## config.mk

```make
export PLATFORM = asap7
export DESIGN_NAME = load_store_unit
export DESIGN_NICKNAME = d
export VERILOG_FILES = /design/src/rtl/load_store_unit.sv
export SDC_FILE = /design/constraint.sdc
export NUM_CORES = 1
export LEC_CHECK = 0
export BUFFER_PORTS_ARGS = -buffer_cell BUFx2_ASAP7_75t_R
export CAP_MARGIN = 10
export CORE_MARGIN = 1
export CORE_UTILIZATION = 55
export CORNER = TC
export CTS_CLUSTER_SIZE = 12
export DETAILED_ROUTE_END_ITERATION = 10
export PLACE_DENSITY = 0.84
export SYNTH_ARGS = -nofsm -noshare
export SYNTH_HDL_FRONTEND = slang
export SYNTH_SLANG_ARGS = --single-unit
```

## constraint.sdc

```tcl
# times in ps, capacitances in fF
create_clock -name clk -period 1060 [get_ports clk]
set_input_delay 212 -clock clk [delete_from_list [all_inputs] [get_ports clk]]
set_output_delay 212 -clock clk [all_outputs]
set_load 1 [all_outputs]
```

## src/rtl/load_store_unit.sv

```systemverilog
// Load/store initiator: one request at a time, registered memory port, valid/ready response.
// Optional LSU_MISALIGN_SPLIT_EN splits misaligned H/W accesses into byte beats; otherwise they error.
module load_store_unit (
  input  logic        clk,
  input  logic        rst,
  input  logic        req_valid,
  output logic        req_ready,
  input  logic        req_is_store,
  input  logic [2:0]  req_funct3,
  input  logic [31:0] req_addr,
  input  logic [31:0] req_wdata,
  output logic        resp_valid,
  input  logic        resp_ready,
  output logic [31:0] resp_rdata,
  output logic        resp_err,
  output logic        mem_read,
  output logic        mem_write,
  output logic [2:0]  mem_funct3,
  output logic [31:0] mem_address,
  output logic [31:0] mem_write_data,
  input  logic [31:0] mem_read_data
);

  typedef enum logic [1:0] {IDLE, ACCESS, RESP} state_t;

  state_t      state_q, state_d;
  logic [2:0]  beat_q, beat_d, nbeats_q, nbeats_d;
  logic        store_q, store_d, err_q, err_d;
  logic [2:0]  f3_q, f3_d;
  logic [31:0] addr_q, addr_d, wdata_q, wdata_d, asm_q, asm_d;
  logic        mem_read_q, mem_read_d, mem_write_q, mem_write_d;
  logic [2:0]  mem_funct3_q, mem_funct3_d;
  logic [31:0] mem_address_q, mem_address_d, mem_write_data_q, mem_write_data_d;
  logic        resp_valid_q, resp_valid_d, resp_err_q, resp_err_d;
  logic [31:0] resp_rdata_q, resp_rdata_d;
`ifdef LSU_MISALIGN_SPLIT_EN
  logic        split_q, split_d, src_split;
`endif

  logic        req_legal, req_misal, req_err, drive, src_store;
  logic [2:0]  req_nbeats, src_f3, src_idx;
  logic [31:0] src_addr, src_wdata, final_rdata;

  always_comb begin
    req_legal = 1'b0;
    case (req_funct3)
      3'b000, 3'b001, 3'b010: req_legal = 1'b1;
      3'b100, 3'b101:         req_legal = !req_is_store;
      default:                req_legal = 1'b0;
    endcase
    req_misal = (req_funct3[1:0] == 2'b01 && req_addr[0]) ||
                (req_funct3[1:0] == 2'b10 && req_addr[1:0] != 2'b00);
`ifdef LSU_MISALIGN_SPLIT_EN
    req_err    = !req_legal;
    req_nbeats = !req_legal ? 3'd0 : !req_misal ? 3'd1 :
                 (req_funct3[1:0] == 2'b01) ? 3'd2 : 3'd4;
`else
    req_err    = !req_legal || req_misal;
    req_nbeats = req_err ? 3'd0 : 3'd1;
`endif
  end

  always_comb begin
    final_rdata = asm_q;
`ifdef LSU_MISALIGN_SPLIT_EN
    if (split_q) begin
      case (f3_q)
        3'b001:  final_rdata = {{16{asm_q[15]}}, asm_q[15:0]};
        3'b101:  final_rdata = {16'h0000, asm_q[15:0]};
        default: final_rdata = asm_q;
      endcase
    end
`endif
  end

  // Memory outputs are registered, so the beat presented next cycle is computed here:
  // from the incoming request while accepting, else from the latched request at beat_q+1.
  always_comb begin
    state_d          = state_q;
    beat_d           = beat_q;
    nbeats_d         = nbeats_q;
    store_d          = store_q;
    err_d            = err_q;
    f3_d             = f3_q;
    addr_d           = addr_q;
    wdata_d          = wdata_q;
    asm_d            = asm_q;
    resp_valid_d     = resp_valid_q;
    resp_err_d       = resp_err_q;
    resp_rdata_d     = resp_rdata_q;
    mem_read_d       = 1'b0;
    mem_write_d      = 1'b0;
    mem_funct3_d     = '0;
    mem_address_d    = '0;
    mem_write_data_d = '0;
    drive            = 1'b0;
    src_store        = store_q;
    src_f3           = f3_q;
    src_addr         = addr_q;
    src_wdata        = wdata_q;
    src_idx          = beat_q + 3'd1;
`ifdef LSU_MISALIGN_SPLIT_EN
    split_d          = split_q;
    src_split        = split_q;
`endif
    case (state_q)
      IDLE: begin
        if (req_valid) begin
          state_d   = ACCESS;
          beat_d    = '0;
          nbeats_d  = req_nbeats;
          store_d   = req_is_store;
          err_d     = req_err;
          f3_d      = req_funct3;
          addr_d    = req_addr;
          wdata_d   = req_wdata;
          asm_d     = '0;
          drive     = (req_nbeats != 3'd0);
          src_store = req_is_store;
          src_f3    = req_funct3;
          src_addr  = req_addr;
          src_wdata = req_wdata;
          src_idx   = '0;
`ifdef LSU_MISALIGN_SPLIT_EN
          split_d   = req_misal;
          src_split = req_misal;
`endif
        end
      end
      ACCESS: begin
        if (beat_q < nbeats_q) begin
          asm_d  = mem_read_data;
`ifdef LSU_MISALIGN_SPLIT_EN
          if (split_q)
            asm_d = asm_q | ({24'h000000, mem_read_data[7:0]} << {beat_q, 3'b000});
`endif
          beat_d = beat_q + 3'd1;
          drive  = (beat_q + 3'd1 < nbeats_q);
        end else begin
          state_d      = RESP;
          resp_valid_d = 1'b1;
          resp_err_d   = err_q;
          resp_rdata_d = (err_q || store_q) ? '0 : final_rdata;
        end
      end
      RESP: begin
        if (resp_ready) begin
          state_d      = IDLE;
          resp_valid_d = 1'b0;
          resp_err_d   = 1'b0;
          resp_rdata_d = '0;
        end
      end
      default: state_d = IDLE;
    endcase
    if (drive) begin
      mem_read_d       = !src_store;
      mem_write_d      = src_store;
      mem_funct3_d     = src_f3;
      mem_address_d    = src_addr;
      mem_write_data_d = src_wdata;
`ifdef LSU_MISALIGN_SPLIT_EN
      if (src_split) begin
        mem_funct3_d     = src_store ? 3'b000 : 3'b100;
        mem_address_d    = src_addr + {29'd0, src_idx};
        mem_write_data_d = {24'h000000, 8'(src_wdata >> {src_idx, 3'b000})};
      end
`endif
    end
  end

  always_ff @(posedge clk or posedge rst) begin
    if (rst) begin
      state_q          <= IDLE;
      beat_q           <= '0;
      nbeats_q         <= '0;
      store_q          <= 1'b0;
      err_q            <= 1'b0;
      f3_q             <= '0;
      addr_q           <= '0;
      wdata_q          <= '0;
      asm_q            <= '0;
      resp_valid_q     <= 1'b0;
      resp_err_q       <= 1'b0;
      resp_rdata_q     <= '0;
      mem_read_q       <= 1'b0;
      mem_write_q      <= 1'b0;
      mem_funct3_q     <= '0;
      mem_address_q    <= '0;
      mem_write_data_q <= '0;
`ifdef LSU_MISALIGN_SPLIT_EN
      split_q          <= 1'b0;
`endif
    end else begin
      state_q          <= state_d;
      beat_q           <= beat_d;
      nbeats_q         <= nbeats_d;
      store_q          <= store_d;
      err_q            <= err_d;
      f3_q             <= f3_d;
      addr_q           <= addr_d;
      wdata_q          <= wdata_d;
      asm_q            <= asm_d;
      resp_valid_q     <= resp_valid_d;
      resp_err_q       <= resp_err_d;
      resp_rdata_q     <= resp_rdata_d;
      mem_read_q       <= mem_read_d;
      mem_write_q      <= mem_write_d;
      mem_funct3_q     <= mem_funct3_d;
      mem_address_q    <= mem_address_d;
      mem_write_data_q <= mem_write_data_d;
`ifdef LSU_MISALIGN_SPLIT_EN
      split_q          <= split_d;
`endif
    end
  end

  assign req_ready      = (state_q == IDLE);
  assign resp_valid     = resp_valid_q;
  assign resp_err       = resp_err_q;
  assign resp_rdata     = resp_rdata_q;
  assign mem_read       = mem_read_q;
  assign mem_write      = mem_write_q;
  assign mem_funct3     = mem_funct3_q;
  assign mem_address    = mem_address_q;
  assign mem_write_data = mem_write_data_q;

endmodule
```

# Word level (Yosys, flattened, before mapping)
# Index checks and enable logic that the tools add are counted.
[totals]
register_bits = 212
inputBits = 104
word_cells = 89
[op_classes]
magnitude_cmp = 2
n_eq_ne = 12
addsub = 1
reduce_logical = 20
mux = 37
[op_table]
columns = ["operator", "count"]
rows = [
  ["$mux 32", 11],
  ["$pmux 32 s2", 2],
  ["$mux 3", 5],
  ["$mux 1", 10],
  ["$reduce_and 3->1", 3],
  ["$ne 2x2->1 const B", 4],
  ["$pmux 1 s2", 4],
  ["$eq 3x3->1 const B", 2],
  ["$lt 3x3->1", 2],
  ["$mux 2", 3],
  ["$pmux 2 s3", 1],
  ["$pmux 3 s2", 1],
  ["$reduce_bool 2->1", 3],
  ["$eq 2x1->1 const B", 2],
  ["$eq 2x2->1 const B", 2],
  ["$add 3x1->3 const B", 1],
  ["$eq 3x1->1 const B", 1],
  ["$eq 3x2->1 const B", 1],
  ["$logic_not 1->1", 3],
  ["$logic_not 3->1", 1],
  ["$logic_or 1x1->1", 3],
  ["$reduce_bool 3->1", 1],
  ["$reduce_or 3->1", 1],
  ["$logic_and 1x1->1", 2],
  ["3 further kinds", 3],
]

# Longest topological paths before layout
# Gate-level depths: netlist of run 1.
[depth]
word_depth = 10
mapped_depth = 6
ltp_nobuf = 4

# Worst setup path after synthesis of run 1
# No wires, ideal clock.
[synth_timing]
path_type = "input to register"
startpoint = "input port req_addr[1]"
endpoint = "register mem_address_q[27], in the netlist mem_address[27]"
arrival_ps = 359.7
path_buffers = 2
stages = 5
slack_ps = 679.3
t_required_ps = 1039.1
setup_ps = 20.9
cell_sequence = "OR4x1 -> NAND2x1 -> BUFx3 -> BUFx3 -> AND3x1"
[synth_via]
elab_chain_cells = 9
[synth_rtl]
columns = ["item", "line_no", "rtl"]
rows = [
  ["from (decl)", "10", "input logic [31:0] req_addr,"],
  ["$reduce_bool 2->1", "52", "(req_funct3[1:0] == 2'b10 && req_addr[1:0] != 2'b00);"],
  ["$logic_and 1x1->1", "52", ""],
  ["$logic_or 1x1->1", "51", "req_misal = (req_funct3[1:0] == 2'b01 && req_addr[0]) ||"],
  ["$logic_or 1x1->1", "58", "req_err = !req_legal || req_misal;"],
  ["$mux 1", "59", "req_nbeats = req_err ? 3'd0 : 3'd1;"],
  ["$reduce_bool 3->1", "118", "drive = (req_nbeats != 3'd0);"],
  ["$mux 1", "108", "if (req_valid) begin"],
  ["$pmux 1 s2", "106", "case (state_q)"],
  ["$mux 32", "156", "if (drive) begin"],
  ["named net mem_address_d[27]", "33", "logic [31:0] mem_address_q, mem_address_d, mem_write_data_q, mem_write_data_d;"],
  ["to (signal assigned)", "210", "mem_address_q <= mem_address_d;"],
  ["to (decl)", "33", ""],
]
# The timed path passes the listed nets, and every way through them passes these cells.
# A chain may end at the register's enable or synchronous reset.

# Worst setup path in the final report of run 1
[layout_timing]
startpoint = "register state_q[0]"
endpoint = "register resp_rdata_q[1], in the netlist resp_rdata[1]"
[layout_via]
elab_chain_cells = 3
[layout_rtl]
columns = ["item", "line_no", "rtl"]
rows = [
  ["from (decl)", "26", "state_t state_q, state_d;"],
  ["from (signal assigned)", "195", "state_q <= state_d;"],
  ["$eq 2x1->1 / $eq 2x2->1 (equally long branches)", "106", ""],
  ["$ne 2x2->1 (no source line) / $reduce_bool 2->1 (equally long branches)", "n/a", ""],
  ["$reduce_and 3->1 (no source line)", "n/a", ""],
  ["to (signal assigned)", "206", "resp_rdata_q <= resp_rdata_d;"],
  ["to (decl)", "35", "logic [31:0] resp_rdata_q, resp_rdata_d;"],
]
# Several ways; a longest one is shown, not always the timed one.

==> results.md, run 1 <==
* Number of buffers added on ports at 207
* Chip Height at 15.1 µm
* Final Max Slew Viols at 0
* R2R depth at 4
* Slew HR at 18.0%
* GR peak layer: M2
* Fmax at 2050 MHz
* Post-synthesis cell area at 94.4 µm²
* Number of library cell types mapped by synthesis at 23
* Fin Hold WS at 58.6 ps
* Initial core utilization at 55.7%
* DR vias/cell at 6.51
* Period utilisation layout at 46.0%
* Area grow syn2layout at 26.3%
* Hold-fix buffers, CTS at 0
* CTS root buf: BUFx4
* Largest net degree at the start of global routing at 92
* Commonest cells after routing, fill and taps aside: BUFx2 (207), DFFASRHQNx1 (143), TIEHIx1 (143)
* R2r endpoint: resp_rdata[1]
* R2r startpoint: state_q[0]
* DRC at 0
* MaxCap Viol Count at 0
* Routed wire length at 1920 µm
* Final Hold Vio Count at 0
* DR WL/cell at 1.81 µm
* Final setup fails at 0
* CTS Sinks at 143
* Worst EP required at 1134 ps
* Diodes inserted at 0
* Max Root-Sink Buffers at 2
* H-tree levels at 4
* Commonest non-fill, non-tap cell in the layout: BUFx2
* Setup bufs post-CTS at 0
* Layout cell share with drive strength beyond 1 at 33.0%
* Final RePlAce weighted congestion at 0.565
* PnR Total Power at 0.601 mW
* Clk pin slew, worst setup/hold paths at 15 ps
* Critical path arrival at 562 ps
* M3 Track Usage GR at 20.2%
* Setup TNS at 0 ps
* Ys Warns at 1
* M3 WL post-DR at 910 µm
* Worst-skew pair later-pin latency at 84 ps
* Worst hold path startpoint: nbeats_q[0]
* Register area share after synthesis at 57.4%
* Largest stage delay, worst path at 139 ps
* Worst Setup SP: state_q[0]
* RSZ-0062 raised after global routing: no
* Fin cells at 1,061
* Crit-path cells: INVx3 > NAND2x1 > AOI22x1 > OA21x2
* Wl on M2 at 600 µm
* Starting DRT DRC Count at 332
* Die area at 228 µm²
* Synthesized instance count at 636
* Worst setup SP type: flop
* Crit-path max FO at 36
* Crit-path leading delay family: compound AO/OA/AOI/OAI gates
* Dpl cells at 1,030
* Drt first pass iters at 4
* Worst Hold Class: flop to flop
* Slack of the critical path at 572 ps
* Crit path buffers/inverters at 1
* Crit. End Element: flop
* Core area at 169 µm²
* Leak pwr at 79.5 nW
* Total GRT Usage at 10.4%
* Gr ovfl total at 0
* Core Util, Final at 70.4%
* CTS tree: done
* Min cycle time layout at 488 ps
* Post-CTS resize count at 0
* Grt M2 use at 22.5%
* Chip width at 15.1 µm
* #FFs+latches synth at 143
* Power per cell area at 5040 nW/µm²
* Least-Margin Pin Slew at 263 ps
* Final HPWL DP at 1370 µm
* Fin nets at 1,057
* Vias in the first global route at 6,204
* CTS buffer count at 17
* Crit Path Category: flop to flop
* Syn avg cell area at 0.148 µm²
* Finished Cell Area at 119 µm²
* Crit path depth at 4
* Placed Area at 114 µm²
* CP endpoint: resp_rdata[1]
* Global-route wire length before repair at 3030 µm
* Worst reg2reg setup slack at 572 ps
* Skew final at 5.01 ps
* Via Count at 6,902
* Wire length on M4 at 260 µm
* DRT antenna net count at 0
* VDD IR-drop max at 0.00195 V
* IO Count at 208
* M4 Usage GRT at 4.00%
* # rows at 48
* Slowest CP cell: AOI22x1
* Pre-CTS setup slack at 544 ps
* Outcome: finished, final reports clean
[registers in the layout (all words and copies together), names as in the netlist, 2 cells and up]
signal,flops
resp_rdata,32
state_q,2
mem_address,32
beat_q,3
mem_funct3,3
mem_write_data,32
asm_q,32
[where the power goes]
part | total (mW) | internal [mW] | switching, mW
Sequential | 0.205 | 0.184 | 0.0205
Combinational | 0.254 | 0.117 | 0.137
Clock | 0.142 | 0.0735 | 0.0688
[cells by family after synthesis]
| group | synth area share [%] |
|---|---|
| simple gates | 14.3 |
| flops | 57.4 |
| other cells | 0.0463 |
| compound gates | 16.9 |
| buf+inv | 11.3 |
[layer usage]
layer | up-vias | part of all wire (%)
M1 | 2565 | -
M2 | 3612 | 31
M3 | 576 | 47
M4 | 149 | 14
M5 | 0 | 7.9
M6 | 0 | 0
M7 | - | 0
[final cells by class]
type	instances	area [µm²]
Fill cell	895	50.1
Clock buffer	17	3.37
Clock inverter	14	1.39
Tap cell	96	2.80
Sequential cell	143	54.2
Tie cell	143	6.25
Inverter	142	6.28
Timing Repair Buffer	211	15.5
Multi-Input combinational cell	295	29.4
[worst reg2reg max path, stage by stage, from the launching register on]
cell	delay, ps
DFFASRHQNx1	87
INVx3	50
NAND2x1	132
AOI22x1	144
OA21x2	67
[synthesized netlist by cell type]
cell           n  area (µm²)
NAND2x1        6       0.525
TIEHIx1        1      0.0437
BUFx3         11       0.962
BUFx6f         4       0.583
AO221x1       33        4.81
NOR2x1        34        2.97
AND3x1       104        9.10
AND2x2         4       0.350
AOI22x1        1       0.146
INVx3          1      0.0729
OA21x2        35        3.57
AO21x1        37        3.24
BUFx2         40        2.92
INVx1        141        6.17
OA211x2       33        3.85
OR3x1          1      0.0875
DFFASRHQNx1  143        54.2
AND4x2         1       0.117
OR4x1          1       0.102
OR3x2          1       0.102
AOI21x1        2       0.233
OAI21x1        1       0.117
AND4x1         1       0.102
[worst min-delay path by stage]
| stage | end | cells past startpoint |
|---|---|---|
| 2_1_floorplan | nbeats_q[0] | 1 |
| 4_1_cts | nbeats_q[0] | 1 |
| 3_3_place_gp | nbeats_q[0] | 1 |
| 6_report | nbeats_q[0] | 1 |
| 3_5_place_dp | nbeats_q[0] | 1 |
| 5_1_grt | nbeats_q[0] | 1 |
Power figures use the tool's default switching activity.
==> run 2, diff against run 1 <==
ABC_AREA = 1   (was unset)
CORE_UTILIZATION = 47   (was 55)
PLACE_DENSITY = 0.76   (was 0.84)
clock period = 390 ps   (was 1060 ps; I/O delays follow)
==> results.md, run 2 <==
* Outcome: finished, final reports clean (unchanged)
* Skew final at 5.31 ps (was 5.01 ps)
* Main area contributors after synthesis: DFFASRHQNx1 (57%), NOR3x1 (11%), AND2x2 (6.4%) (was DFFASRHQNx1 (57%), AND3x1 (9.6%), INVx1 (6.5%))
* Fin nets at 1,037 (was 1,057)
* Synthesized instance count at 585 (was 636)
* Syn avg cell area at 0.163 µm² (was 0.148 µm²)
* Filler instances at 1,011 (was 895)
* Post-synth top cells: DFFASRHQNx1 (143), INVx1 (140), AND2x2 (70), NOR3x1 (66), NOR2x1 (38) (was DFFASRHQNx1 (143), INVx1 (141), AND3x1 (104), BUFx2 (40), AO21x1 (37))
* Most used DFF post-synth: DFFASRHQNx1 (unchanged)
* Worst Hold Class: input port to flop (was flop to flop)
* Hold-fix buffers, CTS at 0 (unchanged)
* Ys Warns at 1 (unchanged)
* Slowest CP cell: DFFASRHQNx1 (was AOI22x1)
* Worst EP required at 453 ps (was 1134 ps)
* Vias in the first global route at 6,066 (was 6,204)
* Drt first pass iters at 4 (unchanged)
* Die area at 263 µm² (was 228 µm²)
* Final Hold Vio Count at 0 (unchanged)
* Number of library cell types mapped by synthesis at 23 (unchanged)
* Crit. End Element: flop (unchanged)
* Commonest cells after routing, fill and taps aside: BUFx2 (208), DFFASRHQNx1 (143), TIEHIx1 (143) (was BUFx2 (207), DFFASRHQNx1 (143), TIEHIx1 (143))
* Total GRT Usage at 8.71% (was 10.4%)
* Core area at 199 µm² (was 169 µm²)
* Starting DRT DRC Count at 98 (was 332)
* CTS root buf: BUFx4 (unchanged)
* Layout cell share with drive strength beyond 1 at 35.3% (was 33.0%)
* Crit path buffers/inverters at 2 (was 1)
* Via Count at 6,010 (was 6,902)
* CP most frequent cell: NOR2x2
* Worst-skew pair later-pin latency at 83 ps (was 84 ps)
* Gr ovfl total at 0 (unchanged)
* Largest stage delay, worst path at 87 ps (was 139 ps)
* DR vias/cell at 5.72 (was 6.51)
* Post-synth top area cell: DFFASRHQNx1 (unchanged)
* Post-CTS resize count at 0 (unchanged)
* Final RePlAce weighted congestion at 0.570 (was 0.565)
* Crit-path cells: INVx3 > NOR2x2 > NOR2x2 > INVx4 > AOI21x1 > NOR2x1 (was INVx3 > NAND2x1 > AOI22x1 > OA21x2)
* Period utilisation layout at 82.4% (was 46.0%)
* Power per cell area at 13,400 nW/µm² (was 5040 nW/µm²)
* Largest net degree at the start of global routing at 72 (was 92)
* MaxCap Viol Count at 0 (unchanged)
* Chip Height at 16.2 µm (was 15.1 µm)
* FFs w/ async S/R, synth at 100% (unchanged)
* Initial core utilization at 47.7% (was 55.7%)
* Fmax at 3110 MHz (was 2050 MHz)
* Final Max Slew Viols at 0 (unchanged)
* Crit-path max FO at 33 (was 36)
* Hold endpoint: mem_write_data[12] (was nbeats_q[0])
* DRT antenna net count at 0 (unchanged)
* Chip width at 16.2 µm (was 15.1 µm)
* PnR Total Power at 1.65 mW (was 0.601 mW)
* Fin Hold WS at 11.4 ps (was 58.6 ps)
* Least-Margin Pin Slew at 174 ps (was 263 ps)
* R2r startpoint: state_q[1] (was state_q[0])
* M3 WL post-DR at 893 µm (was 910 µm)
* Wire length on M4 at 212 µm (was 260 µm)
* Yosys top cell area share at 57.0% (was 57.4%)
* Min cycle time layout at 321 ps (was 488 ps)
* Wl on M2 at 542 µm (was 600 µm)
* Area grow syn2layout at 30.1% (was 26.3%)
* R2r endpoint: resp_rdata[25] (was resp_rdata[1])
* VDD IR-drop max at 0.00807 V (was 0.00195 V)
* Crit-path leading delay family: buffers and inverters (was compound AO/OA/AOI/OAI gates)
* Slew HR at 45.7% (was 18.0%)
* DR WL/cell at 1.72 µm (was 1.81 µm)
* R2R depth at 6 (was 4)
* Clk pin slew, worst setup/hold paths at 18 ps (was 15 ps)
* Worst hold path startpoint: req_wdata[12] (was nbeats_q[0])
* Post-synthesis cell area at 95.2 µm² (was 94.4 µm²)
* Number of buffers added on ports at 207 (unchanged)
* Setup bufs post-CTS at 0 (unchanged)
* Worst reg2reg setup slack at 69 ps (was 572 ps)
* Setup TNS at 0 ps (unchanged)
* # rows at 52 (was 48)
* Routed wire length at 1810 µm (was 1920 µm)
* CTS buffer count at 17 (unchanged)
* RSZ-0062 raised after global routing: no (unchanged)
* Worst setup SP type: flop (unchanged)
* Final HPWL DP at 1400 µm (was 1370 µm)
* Global-route wire length before repair at 2900 µm (was 3030 µm)
* Final setup fails at 0 (unchanged)
* Critical path arrival at 384 ps (was 562 ps)
* IO Count at 208 (unchanged)
* DRC at 0 (unchanged)
* Commonest non-fill, non-tap cell in the layout: BUFx2 (unchanged)
* Max Root-Sink Buffers at 2 (unchanged)
* Register area share after synthesis at 57.0% (was 57.4%)
* Crit Path Category: flop to flop (unchanged)
* H-tree levels at 4 (unchanged)
* Leak pwr at 79.2 nW (was 79.5 nW)
* #FFs+latches synth at 143 (unchanged)
* Diodes inserted at 0 (unchanged)
* CTS tree: done (unchanged)
* Hold path cells at 2 (was 1)
* Count leader, synth: DFFASRHQNx1 (unchanged)
* CTS Sinks at 143 (unchanged)
[run 2: changes by cell type after synthesis, sizes merged, moves of 7 or more]
| cell | before | now |
|---|---|---|
| AND3 | 104 | 0 |
| NOR3 | 0 | 67 |
| AND2 | 4 | 70 |
| AO21 | 37 | 2 |
| OA21 | 35 | 1 |
| AO221 | 33 | 0 |
| AOI21 | 2 | 35 |
| OA211 | 33 | 0 |
| OAI22 | 0 | 32 |
| BUF | 55 | 33 |
| NOR2 | 34 | 41 |
[run 2: stage by stage]
step | cell area, µm² | setup slack [ps] | utilization [%] | cells
after floorplan | 101 | 127 | - | 727
after global placement | 118 | 78.7 | 59.3 | 1018
after detailed placement | 118 | 71.1 | 59.3 | 1018
after CTS | 124 | 70.6 | 62.1 | 1050
after global routing | 124 | 56.8 | 62.1 | 1050
final | 124 | 68.6 | 62.1 | 1050
[run 2: worst max-delay path by stage]
stage | from | endpoint | slack, ps | cells past startpoint
CTS | state_q[1] | req_ready | 71 | 2
floorplan | rst | asm_q[0] | 127 | 1
global route | state_q[1] | resp_rdata[10] | 57 | 6
detailed placement | state_q[1] | resp_rdata[25] | 71 | 6
global placement | state_q[1] | resp_rdata[24] | 79 | 6
finish | state_q[1] | resp_rdata[25] | 69 | 6
[run 2: logic make-up after synthesis]
group / Yosys count / share of synthesized area, %
and+or+nand+nor: 190 / 23.3
buffers and inverters: 176 / 9.54
DFF: 143 / 57.0
AOI/OAI and AO/OA: 75 / 10.1
other: 1 / 0.0460
[run 2: layer usage]
| metal | vias up | part of all wire, % | GRT usage [%] |
|---|---|---|---|
| M6 | 0 | 0 | 0 |
| M2 | 3150 | 30 | 15.7 |
| M4 | 149 | 12 | 4.54 |
| M5 | 0 | 9.0 | 4.93 |
| M1 | 2319 | - | - |
| M7 | - | 0 | 0 |
| M3 | 392 | 49 | 17.8 |
[run 2: power by group]
part | internal (mW) | leakage, nW | switching [mW] | total (mW)
Combinational | 0.253 | 50.6 | 0.446 | 0.699
Sequential | 0.488 | 21.7 | 0.0701 | 0.558
Clock | 0.209 | 6.89 | 0.187 | 0.396
Total | 0.951 | 79.2 | 0.703 | 1.65
[run 2: area by class of cell]
cell class | instances | area (µm²) | share of cell area (%)
timing repair buffer | 220 | 16.6 | 13.4
tap | 104 | 3.03 | 2.45
tie | 143 | 6.25 | 5.05
inverter | 143 | 6.39 | 5.16
clock inverter | 13 | 1.90 | 1.53
sequential | 143 | 54.2 | 43.8
multi-input combinational | 265 | 31.8 | 25.7
clock buffer | 19 | 3.62 | 2.92
[run 2: worst register-to-register path, delay by kind of cell (launching register included)]
| family | cells | stage delay (ps) |
|---|---|---|
| flip-flops | 1 | 87 |
| AO/OA/AOI/OAI | 1 | 37 |
| buffers and inverters | 2 | 91 |
| AND/OR/NAND/NOR | 3 | 88 |
==> run 3, diff against run 2 <==
CORE_UTILIZATION = 53   (was 47)
PLACE_DENSITY = 0.81   (was 0.76)
clock period = 330 ps   (was 390 ps; I/O delays follow)
==> results.md, run 3 (synthesis gave the netlist of run 2 again) <==
* Chip Height at 15.4 µm (was 16.2 µm)
* Crit Path Category: flop to flop (unchanged)
* Least-Margin Pin Slew at 178 ps (was 174 ps)
* CTS buffer count at 17 (unchanged)
* Storage cell area at 54.2 µm² (unchanged)
* Multi-input gate area at 31.8 µm² (unchanged)
* Worst setup SP type: flop (unchanged)
* DRC at 0 (unchanged)
* Area grow syn2layout at 36.9% (was 30.1%)
* Worst-skew pair later-pin latency at 84 ps (was 83 ps)
* Critical path arrival at 376 ps (was 384 ps)
* DR vias/cell at 5.80 (was 5.72)
* Vias in the first global route at 6,256 (was 6,066)
* Fmax at 3190 MHz (was 3110 MHz)
* Total GRT Usage at 10.1% (was 8.71%)
* Final Hold Vio Count at 0 (unchanged)
* Fin nets at 1,129 (was 1,037)
* CTS root buf: BUFx4 (unchanged)
* Gr ovfl total at 0 (unchanged)
* Dpl cells at 1,012 (was 1,018)
* Worst reg2reg setup slack at 17 ps (was 69 ps)
* Largest net degree at the start of global routing at 72 (unchanged)
* Slew HR at 44.3% (was 45.7%)
* Power per cell area at 15,500 nW/µm² (was 13,400 nW/µm²)
* Filler instances at 820 (was 1,011)
* Final HPWL DP at 1350 µm (was 1400 µm)
* DR WL/cell at 1.78 µm (was 1.72 µm)
* Starting DRT DRC Count at 144 (was 98)
* Worst EP required at 393 ps (was 453 ps)
* Worst Hold Class: input port to flop (unchanged)
* IO Count at 208 (unchanged)
* Layout cell share with drive strength beyond 1 at 41.0% (was 35.3%)
* Via Count at 6,586 (was 6,010)
* MaxCap Viol Count at 0 (unchanged)
* Number of buffers added on ports at 207 (unchanged)
* DRT antenna net count at 0 (unchanged)
* PnR Total Power at 2.01 mW (was 1.65 mW)
* Setup TNS at 0 ps (unchanged)
* CTS tree: done (unchanged)
* RSZ-0062 raised after global routing: no (unchanged)
* Final Max Slew Viols at 0 (unchanged)
* Routed wire length at 2030 µm (was 1810 µm)
* Wl on M2 at 620 µm (was 542 µm)
* Global-route wire length before repair at 3080 µm (was 2900 µm)
* M3 WL post-DR at 992 µm (was 893 µm)
* Outcome: finished, final reports clean (unchanged)
* Drt first pass iters at 4 (unchanged)
* Core area at 176 µm² (was 199 µm²)
* Period utilisation layout at 94.9% (was 82.4%)
* Initial core utilization at 53.9% (was 47.7%)
* Chip width at 15.4 µm (was 16.2 µm)
* Leak pwr at 86.5 nW (was 79.2 nW)
* # rows at 49 (was 52)
* Crit-path max FO at 33 (unchanged)
* Commonest non-fill, non-tap cell in the layout: BUFx2 (unchanged)
* Die area at 237 µm² (was 263 µm²)
* Final setup fails at 0 (unchanged)
* Wire length on M4 at 290 µm (was 212 µm)
* Diodes inserted at 0 (unchanged)
* Commonest cells after routing, fill and taps aside: BUFx2 (299), DFFASRHQNx1 (143), TIEHIx1 (143) (was BUFx2 (208), DFFASRHQNx1 (143), TIEHIx1 (143))
* Fin cells at 1,136 (was 1,050)
* VDD IR-drop max at 0.00895 V (was 0.00807 V)
* CTS Sinks at 143 (unchanged)
* Min cycle time layout at 313 ps (was 321 ps)
* Max Root-Sink Buffers at 2 (unchanged)
* Finished Cell Area at 130 µm² (was 124 µm²)
* Crit. End Element: flop (unchanged)
* Placed Area at 118 µm² (about the same)
* Clk pin slew, worst setup/hold paths at 15 ps (was 18 ps)
* H-tree levels at 4 (unchanged)
* Final RePlAce weighted congestion at 0.560 (was 0.570)
* Skew final at 5.79 ps (was 5.31 ps)
[run 3: changes by cell type in the layout (fill, tap and decap cells not counted), sizes merged]
cell / before / now
CKINVDC: 3 / 0
BUF: 239 / 334
[run 3: layer usage]
metal  vias up  track usage [%]  part of all wire (%)
M7           -                0                     0
M5           0             4.59                   6.0
M6           0                0                     0
M2        3485             19.4                    31
M3         482             19.2                    49
M4         116             7.16                    14
M1        2503                -                     -
[run 3: area by class of cell]
class	count	area share [%]
multi-input cells	265	24.4
tie cells	143	4.80
clock inverters	10	0.694
clock buffers	22	3.32
flip-flops and latches	143	41.6
inverters	143	4.90
well taps	98	2.19
repair buffers	312	18.0
[run 3: power by group]
group / internal, mW / switching, mW
logic: 0.318 / 0.536
registers: 0.577 / 0.0838
clock network: 0.285 / 0.214
[run 3: worst paths after layout]
check                                   from            endpoint  cells after the start
setup / recovery                  state_q[1]      resp_rdata[19]                      6
hold / removal             mem_read_data[12]           asm_q[12]                      3
setup reg to reg                  state_q[1]      resp_rdata[19]                      6
hold reg to reg                   resp_valid          resp_valid                      1
max in group asynchronous                rst      resp_rdata[31]                      3
min in group asynchronous                rst  mem_write_data[24]                      2
[run 3: stage by stage]
stage	worst slack [ps]	utilization, %	hold WS [ps]
final	17.0	73.8	4.49
after global routing	5.10	73.8	0.119
after CTS	23.7	72.6	0.0183
after detailed placement	25.1	67.1	58.7
after global placement	33.2	67.1	57.5
after floorplan	68.2	-	55.4
[run 3: what timing repair did]
item,in CTS,in global routing
gates resized for setup,0,0
endpoints found under the hold margin,61,31
setup buffers,0,0
hold buffers,61,31
[run 3: worst max-delay path: stages, from the launching register on]
cell	delay, ps
DFFASRHQNx1	88
INVx3	20
NOR2x2	24
NOR2x2	40
INVx4	60
AOI21x1	28
NOR2x1	15
